<file path="config.mk">
export PLATFORM = ihp-sg13g2
export DESIGN_NAME = rob_commit
export DESIGN_NICKNAME = d
export VERILOG_FILES = /design/src/rtl/rob_commit.sv
export SDC_FILE = /design/constraint.sdc
export NUM_CORES = 2
export LEC_CHECK = 0
export BUFFER_PORTS_ARGS = -buffer_cell sg13g2_buf_2
export CAP_MARGIN = 20
export CORE_MARGIN = 20
export CORE_UTILIZATION = 55
export DETAILED_ROUTE_END_ITERATION = 16
export MAX_ROUTING_LAYER = Metal4
export PLACE_DENSITY = 0.77
export SYNTH_ARGS = -nofsm -noshare
export SYNTH_HDL_FRONTEND = slang
export SYNTH_SLANG_ARGS = --single-unit
</file>
<file path="constraint.sdc">
create_clock -name in_clk -period 2 [get_ports in_clk]
set_clock_uncertainty 0.2 [all_clocks]
set_input_delay 0 -clock in_clk [delete_from_list [all_inputs] [get_ports in_clk]]
set_output_delay 0 -clock in_clk [all_outputs]
set_load 0.01 [all_outputs]
</file>
<file path="src/rtl/rob_commit.sv">
`default_nettype none
// ============================================================================
//  Module      : rob_commit
//  Description : Reorder buffer. Allocates one entry per dispatched
//                instruction, absorbs functional-unit writebacks, serves
//                two operand look-ups with writeback bypass, and retires
//                completed entries strictly in program order to the
//                regfile commit port.
//  Revision    : 1.0  initial release
// ============================================================================
module rob_commit #(
    parameter  int ROB_SIZE     = 18,
    parameter  int REG_SIZE     = 64,
    parameter  int GPR_IDX_SIZE = 5,
    localparam int IDX          = $clog2(ROB_SIZE)
) (
    input  logic                    in_clk,
    input  logic                    in_rst,
    input  logic                    in_flush,
    input  logic                    in_alloc_valid,
    input  logic [GPR_IDX_SIZE-1:0] in_alloc_gpr_idx,
    input  logic                    in_alloc_set_nzcv,
    output logic                    out_alloc_ready,
    output logic [IDX-1:0]          out_alloc_rob_index,
    input  logic                    in_wb_valid,
    input  logic [IDX-1:0]          in_wb_rob_index,
    input  logic [REG_SIZE-1:0]     in_wb_value,
    input  logic [3:0]              in_wb_nzcv,
    input  logic [IDX-1:0]          in_rd1_rob_index,
    input  logic [IDX-1:0]          in_rd2_rob_index,
    output logic                    out_rd1_ready,
    output logic                    out_rd2_ready,
    output logic [REG_SIZE-1:0]     out_rd1_value,
    output logic [REG_SIZE-1:0]     out_rd2_value,
    output logic                    out_commit_valid,
    output logic [IDX-1:0]          out_commit_rob_index,
    output logic [GPR_IDX_SIZE-1:0] out_commit_gpr_idx,
    output logic [REG_SIZE-1:0]     out_commit_value,
    output logic                    out_commit_set_nzcv,
    output logic [3:0]              out_commit_nzcv,
    output logic [IDX:0]            out_count
);

    localparam logic [IDX-1:0] LAST_IDX = IDX'(ROB_SIZE - 1);
    localparam logic [IDX:0]   CNT_FULL = (IDX + 1)'(ROB_SIZE);

    // Per-entry state: control bits are reset, payload is not
    logic [ROB_SIZE-1:0]     valid_q;
    logic [ROB_SIZE-1:0]     done_q;
    logic [GPR_IDX_SIZE-1:0] gpr_q   [ROB_SIZE];
    logic                    setn_q  [ROB_SIZE];
    logic [REG_SIZE-1:0]     value_q [ROB_SIZE];
    logic [3:0]              nzcv_q  [ROB_SIZE];

    logic [IDX-1:0] head_q, head_d;
    logic [IDX-1:0] tail_q, tail_d;
    logic [IDX:0]   count_q, count_d;

    logic                    cvalid_q;
    logic [IDX-1:0]          crob_q;
    logic [GPR_IDX_SIZE-1:0] cgpr_q;
    logic [REG_SIZE-1:0]     cvalue_q;
    logic                    cset_q;
    logic [3:0]              cnzcv_q;

    logic w_alloc_fire;
    logic w_commit_fire;

    // Pointer advance with explicit wrap, since ROB_SIZE need not be 2^n
    function automatic logic [IDX-1:0] inc_wrap(input logic [IDX-1:0] p);
        return (p == LAST_IDX) ? '0 : p + 1'b1;
    endfunction

    // Operand look-up: a same-cycle writeback to a live entry is bypassed
    function automatic logic [REG_SIZE:0] lookup(input logic [IDX-1:0] idx);
        logic live;
        live = (idx <= LAST_IDX) && valid_q[idx];
        if (live && in_wb_valid && (in_wb_rob_index == idx))
            return {1'b1, in_wb_value};
        else if (live)
            return {done_q[idx], value_q[idx]};
        else
            return '0;
    endfunction

    // Fire conditions; fullness looks only at the registered count
    always_comb begin
        out_alloc_ready = (count_q != CNT_FULL);
        w_alloc_fire    = in_alloc_valid && out_alloc_ready;
        w_commit_fire   = valid_q[head_q] && done_q[head_q];
    end

    // Next pointer and occupancy values
    always_comb begin
        head_d  = w_commit_fire ? inc_wrap(head_q) : head_q;
        tail_d  = w_alloc_fire ? inc_wrap(tail_q) : tail_q;
        count_d = count_q;
        if (w_alloc_fire && !w_commit_fire)
            count_d = count_q + 1'b1;
        else if (!w_alloc_fire && w_commit_fire)
            count_d = count_q - 1'b1;
    end

    // Control state, pointers and commit port registers
    always_ff @(posedge in_clk) begin
        if (in_rst) begin
            head_q   <= '0;
            tail_q   <= '0;
            count_q  <= '0;
            valid_q  <= '0;
            done_q   <= '0;
            cvalid_q <= 1'b0;
            crob_q   <= '0;
            cgpr_q   <= '0;
            cvalue_q <= '0;
            cset_q   <= 1'b0;
            cnzcv_q  <= '0;
        end else if (in_flush) begin
            head_q   <= '0;
            tail_q   <= '0;
            count_q  <= '0;
            valid_q  <= '0;
            done_q   <= '0;
            cvalid_q <= 1'b0;
        end else begin
            head_q   <= head_d;
            tail_q   <= tail_d;
            count_q  <= count_d;
            cvalid_q <= w_commit_fire;
            if (w_commit_fire) begin
                crob_q   <= head_q;
                cgpr_q   <= gpr_q[head_q];
                cvalue_q <= value_q[head_q];
                cset_q   <= setn_q[head_q];
                cnzcv_q  <= nzcv_q[head_q];
            end
            // Allocation beats a colliding writeback; commit retires the head
            for (int i = 0; i < ROB_SIZE; i++) begin
                if (w_alloc_fire && (tail_q == IDX'(i))) begin
                    valid_q[i] <= 1'b1;
                    done_q[i]  <= 1'b0;
                end else if (w_commit_fire && (head_q == IDX'(i))) begin
                    valid_q[i] <= 1'b0;
                    done_q[i]  <= 1'b0;
                end else if (in_wb_valid && (in_wb_rob_index == IDX'(i)) && valid_q[i]) begin
                    done_q[i]  <= 1'b1;
                end
            end
        end
    end

    // Entry payload; writes are dropped on reset/flush cycles
    always_ff @(posedge in_clk) begin
        if (!in_rst && !in_flush) begin
            for (int i = 0; i < ROB_SIZE; i++) begin
                if (w_alloc_fire && (tail_q == IDX'(i))) begin
                    gpr_q[i]  <= in_alloc_gpr_idx;
                    setn_q[i] <= in_alloc_set_nzcv;
                end else if (in_wb_valid && (in_wb_rob_index == IDX'(i)) && valid_q[i]) begin
                    value_q[i] <= in_wb_value;
                    nzcv_q[i]  <= in_wb_nzcv;
                end
            end
        end
    end

    // Combinational read ports
    always_comb begin
        {out_rd1_ready, out_rd1_value} = lookup(in_rd1_rob_index);
        {out_rd2_ready, out_rd2_value} = lookup(in_rd2_rob_index);
    end

    assign out_alloc_rob_index  = tail_q;
    assign out_count            = count_q;
    assign out_commit_valid     = cvalid_q;
    assign out_commit_rob_index = crob_q;
    assign out_commit_gpr_idx   = cgpr_q;
    assign out_commit_value     = cvalue_q;
    assign out_commit_set_nzcv  = cset_q;
    assign out_commit_nzcv      = cnzcv_q;

endmodule
`default_nettype wire

</file>
# Word level (Yosys, flattened, before mapping)

Memories as Yosys holds them, arrays and structs flattened. A register that Yosys moved wholly into a read port is not among the register bits.
Cells that the tools add are included.

$add $sub $neg: 4
Magnitude comparators: 5
Equal/unequal tests: 54
Multiplexer cells: 386
Bitwise logic cells: 1
Reductions and logical operators: 197

Operator list:

| kind                | count |
|---|---|
| $mux 64             | 17 |
| $reduce_or 64->1    | 17 |
| $mux 5              | 87 |
| $mux 65             | 4 |
| $mux 1              | 253 |
| $reduce_or 4->1     | 35 |
| $eq 5x4->1 const B  | 24 |
| $reduce_or 5->1     | 17 |
| $logic_and 1x1->1   | 83 |
| $mux 4              | 17 |
| $eq 5x3->1 const B  | 12 |
| $reduce_bool 2->1   | 19 |
| $bmux 1 s5          | 6 |
| $eq 5x2->1 const B  | 6 |
| $eq 5x5->1 const B  | 6 |
| $lt 5x6->1 const B  | 3 |
| $reduce_or 1->1     | 17 |
| $eq 5x1->1 const B  | 3 |
| $logic_not 5->1     | 3 |
| $mux 6              | 2 |
| $add 5x1->5 const B | 2 |
| $eq 5x5->1          | 2 |
| $le 5x5->1 const B  | 2 |
| $add 6x1->6 const B | 1 |
| other kinds (6)     | 9 |

Register bits after elaboration: 58
Bits in writable memories: 1,332
Bits of input ports: 94
Output and inout bits: 222
Word-level logic and storage cells: 692
Memories: 4

Memories:

| name    | depth | bits a word | read ports | clocked after memory_dff | wr ports | line | RTL |
|---|---|---|---|---|---|---|---|
| value_q | 18    | 64          | 3          | 1                        | 1        | 52   | `logic [REG_SIZE-1:0] value_q [ROB_SIZE];` |
| gpr_q   | 18    | 5           | 1          | 1                        | 1        | 50   | `logic [GPR_IDX_SIZE-1:0] gpr_q [ROB_SIZE];` |
| nzcv_q  | 18    | 4           | 1          | 1                        | 1        | 53   | `logic [3:0] nzcv_q [ROB_SIZE];` |
| setn_q  | 18    | 1           | 1          | 1                        | 1        | 51   | `logic setn_q [ROB_SIZE];` |

# Logic depth before layout (Yosys ltp)

Depth in word-level cells: 25
Mapped depth: 12
Gate-level depth less buffers: 7

# Worst setup path after synthesis

No wires, ideal clock.

Kind: reg2reg
Start: register count_q[3], in the netlist out_count[3]
End: memory value_q[4][53]
Setup time: 0.122 ns
Arrival time: 1.443 ns
Required time: 1.678 ns
Slack: 0.235 ns
Stages on the path, launching flop included: 13
Buffers on the path: 5
Period minus slack after synthesis: 1.765 ns
Cells stage by stage: dfrbpq_1 > buf_8 > nand2b_2 > nor4_2 > inv_4 > nand4_1 > buf_8 > nor3_1 > nor3_2 > buf_8 > buf_16 > buf_8 > mux2_1

Word-level cells in the longest chain between the ends: 24
Elaborated cells between the ends (all ways): 141
Classes of those cells: 1 x eq/ne; 104 x mux; 36 x reduce/logical

RTL lines:

| item                                                             | line | RTL |
|---|---|---|
| start, declared                                                  | 57   | `logic [IDX:0] count_q, count_d;` |
| start signal, assigned                                           | 128  | `count_q <= count_d;` |
| $ne 6x5->1 (*)                                                   | 88   | `out_alloc_ready = (count_q != CNT_FULL);` |
| net out_alloc_ready                                              | 23   | `output logic out_alloc_ready,` |
| $logic_and 1x1->1 (*)                                            | 89   | `w_alloc_fire = in_alloc_valid && out_alloc_ready;` |
| $logic_and 1x1->1                                                | 156  | `if (w_alloc_fire && (tail_q == IDX'(i))) begin` |
| $mux 1                                                           | 156  |  |
| $mux 1                                                           | 154  | `if (!in_rst && !in_flush) begin` |
| $mux 1 (implied by the code)                                     | 160  | `value_q[i] <= in_wb_value;` |
| $reduce_or 64->1 (no line)                                       | -    |  |
| $mux 5 (no line) / $mux 1 (equally long branches) (17 in series) | -    |  |
| end, declared                                                    | 52   |  |

Mark *: on every way through the listed nets, which the timed path passes. The rest lies on a longest branch.

# Worst setup path in the final report

Start: input port in_wb_valid
End: memory value_q[8][36]

Word-level cells in the longest chain between the ends: 24
Elaborated cells between the ends (all ways): 175
Classes of those cells: 122 x mux; 53 x reduce/logical

RTL lines:

| item                                                             | line | RTL |
|---|---|---|
| start, declared                                                  | 25   | `input logic in_wb_valid,` |
| $logic_and 1x1->1 (2 in series)                                  | 159  | `end else if (in_wb_valid && (in_wb_rob_index == IDX'(i)) && valid_q[i]) begin` |
| $mux 1                                                           | 159  |  |
| $mux 1                                                           | 156  |  |
| $mux 1                                                           | 154  |  |
| $mux 1 (implied by the code)                                     | 160  |  |
| $reduce_or 64->1 (no line)                                       | -    |  |
| $mux 5 (no line) / $mux 1 (equally long branches) (17 in series) | -    |  |

Parallel ways exist; a longest one is shown, timed or not.

==> results_dict.tcl <==
set metrics [dict create \
    power.switching_fraction 0.159 \
    grt_max_degree 17 \
    syn-mean-instance-area_um2 21.5 \
    dr_total_vias 66600 \
    critical_path.max_fanout 8 \
    placedCellCount 8972 \
    worst_ir_drop_vdd_mv 17.5 \
    synthMostInstantiatedCell "mux2_1" \
    slew_viol_final 0 \
    max_fanout_violation_count 2 \
    hold_class "register to register" \
    cts_max_level 5 \
    clkTransAtPathRegs_ns 0.02 \
    post-dp-hpwl_mm 307 \
    cts_tree "done" \
    buffer_ports.inserted 315 \
    worst_skew_pair.late_latency_ns 0.45 \
    nNetsFinal 9561 \
    postSynthRegisterBits 1464 \
    timing.critical_path.required_ns 2.13 \
    netlist_area_mm2 0.170 \
    design.core.area_mm2 0.307 \
    pwr_density_cell_mw_per_mm2 358 \
    synth_sequential_area_ratio 0.421 \
    synth_top_area_frac 0.421 \
    final_critical_path_setup_slack_ns -0.103 \
    antenna_found_initial 8 \
    overflow 0 \
    power.switching_w 0.0112 \
    fp.dieW_um 596 \
    top_level_ports 316 \
    placer_congestion 0.682 \
    clk_root_buffer_cell "buf_16" \
    fin_hold_ws_ns 0.109 \
    first_global_vias 67500 \
    layout_worst_path_cycle_share 1.05 \
    detail_route.first_pass.iterations 7 \
    preCtsSetupSlack_ns -0.125 \
    floorplan.die_area_mm2 0.356 \
    final_period_minus_worst_setup_slack_ns 2.10 \
    violations_in_the_final_reports "max-fanout violations, negative setup slack" \
    yosys_warnings 57 \
    floorplan.die.height_um 596 \
    ys_top_cells_by_count "mux2_1 (1751), buf_1 (1623), dfrbpq_1 (1464), mux4_1 (832), nor2_1 (320)" \
    criticalPathCategory "input pin to register" \
    synth_largest_area_cell "dfrbpq_1" \
    worst_ep_arrival_time_ns 2.23 \
    cell_variety_after_synth 38 \
    cts_made_buffers 232 \
    drive_above_1_share 0.149 \
    clock_tree.buffer_depth 4 \
    placed_cell_area_mm2 0.179 \
    synth_flop_cell "dfrbpq_1" \
    start_kind "input pin" \
    sequentialPowerShare 0.566 \
    drt-initial-drc-count 5018 \
    report.final.setup_viol 321 \
    pwr-share-comb 0.053 \
    p_int_w 0.0592 \
    track_usage 0.198 \
    filler_cell_count 13500 \
    critical_path.endpoint_type "register" \
    initial_core_util 0.555 \
    tapcell.inserted 0 \
    area_of_all_placed_cells_without_fillers_mm2 0.196 \
    row_count 146 \
    final.setup.tns_ns -11.61 \
    clock_power_share 0.382 \
    routed_via_density 7.03 \
    area_growth_pct 15.4 \
    static-leakage-power_nw 8430 \
    layout.cells.non_filler 9480 \
    synth.area.top_cells "dfrbpq_1 (42%), mux2_1 (19%), mux4_1 (19%)" \
    post-route-drc-count 0 \
    achievable-frequency_ghz 0.475 \
    synth_cells 7937 \
    rsz_0062_raised_after_global_routing "true" \
    worst_pin_slew_ns 0.486 \
    routed_wirelength_mm 412 \
    slew_headroom 0.806 \
    timing_hold_violations_final 0 \
    drt-wirelength-per-cell_um 43.4 \
    max_cap_viol_count 0 \
    route.antenna.remaining_nets 0 \
    outcome "finished with violations" \
    clock_sink_count 1464 \
    grt_first_pass_wirelength_mm 586 \
]
flip-flops by register name (all words and copies together) (netlist names):
signal,cells
setn_q,18
nzcv_q,72
valid_q,18
out_commit_set_nzcv,1
out_count,6
out_commit_valid,1
out_alloc_rob_index,5
gpr_q,90
out_commit_value,64
value_q,1152
done_q,18
out_commit_nzcv,4
out_commit_gpr_idx,5
head_q,5
out_commit_rob_index,5
kinds of logic after synthesis:
| kind of cell | share of synthesized area |
|---|---|
| multiplexers | 0.373 |
| buffers and inverters | 0.109 |
| flip-flops | 0.421 |
| AND/OR/NAND/NOR | 0.0543 |
| AO/OA/AOI/OAI | 0.0410 |
| XOR/XNOR | 0.00136 |
| other | 0.0000426 |
what timing repair did:
| action | CTS | global route |
|---|---|---|
| gates resized for setup | 253 | 144 |
| pin swaps | 123 | 40 |
| setup buffers | 47 | 36 |
| setup endpoints to repair | 283 | 890 |
| hold buffers | 188 | 1 |
| hold endpoints to repair | 1464 | 8 |
| cloned | 0 | 0 |
layout make-up:
cell class,instances,area (um^2),share of cell area
repair buffers,1917,22000,0.112
tie cells,1464,10600,0.0541
clock buffers,241,10900,0.0556
flip-flops and latches,1464,71800,0.365
inverters,17,102,0.000517
diodes,6,32.7,0.000166
multi-input cells,4371,80900,0.412
metal layers:
metal,wire (um),track usage
Metal5,0,-
Metal3,189000,0.238
Metal2,200000,0.336
Metal4,23200,0.0103
layout by cell type (no fill, tap or decap), drive strengths merged, types with 197 or more instances in the layout:
| cell type | netlist | final |
|---|---|---|
| a21oi | 224 | 224 |
| buf | 2084 | 1970 |
| dfrbpq | 1464 | 1464 |
| mux2 | 1751 | 1751 |
| mux4 | 832 | 832 |
| nand2 | 197 | 197 |
| nor2 | 323 | 323 |
| nor3 | 228 | 228 |
| o21ai | 235 | 235 |
| tiehi | 1 | 1464 |
critical path, cell delays in order:
cell and delay, ns:
dlygate4sd3_1 0.41, buf_2 0.13, nor2b_1 0.11, dlygate4sd3_1 0.44, and2_2 0.18, and2_1 0.16
nand4_1 0.15, buf_4 0.13, buf_8 0.11, buf_1 0.22, mux2_1 0.19
final timing paths:
kind,from,to,slack [ns],depth (start not counted)
worst min register to register,out_commit_rob_index[2],out_commit_rob_index[2],0.11,2
worst max-delay path,in_wb_valid,value_q[8][36],-0.10,11
worst min-delay path,out_commit_rob_index[2],out_commit_rob_index[2],0.11,2
worst max register to register,valid_q[1],out_commit_value[62],0.02,12
per-stage QoR:
step | power (W) | util
after floorplan | 0.0426 | -
after global routing | 0.0715 | 0.640
after global placement | 0.0434 | 0.584
after CTS | 0.0701 | 0.637
after detailed placement | 0.0434 | 0.584
final | 0.0704 | 0.640
power groups by stage:
stage	Sequential, W	Combinational (W)	Clock (W)
final	0.0398	0.00370	0.0269
after global routing	0.0398	0.00388	0.0278
after CTS	0.0398	0.00358	0.0267
after detailed placement	0.0401	0.00330	0
after global placement	0.0401	0.00327	0
after floorplan	0.0401	0.00247	0
Power figures use the tool's default switching activity.
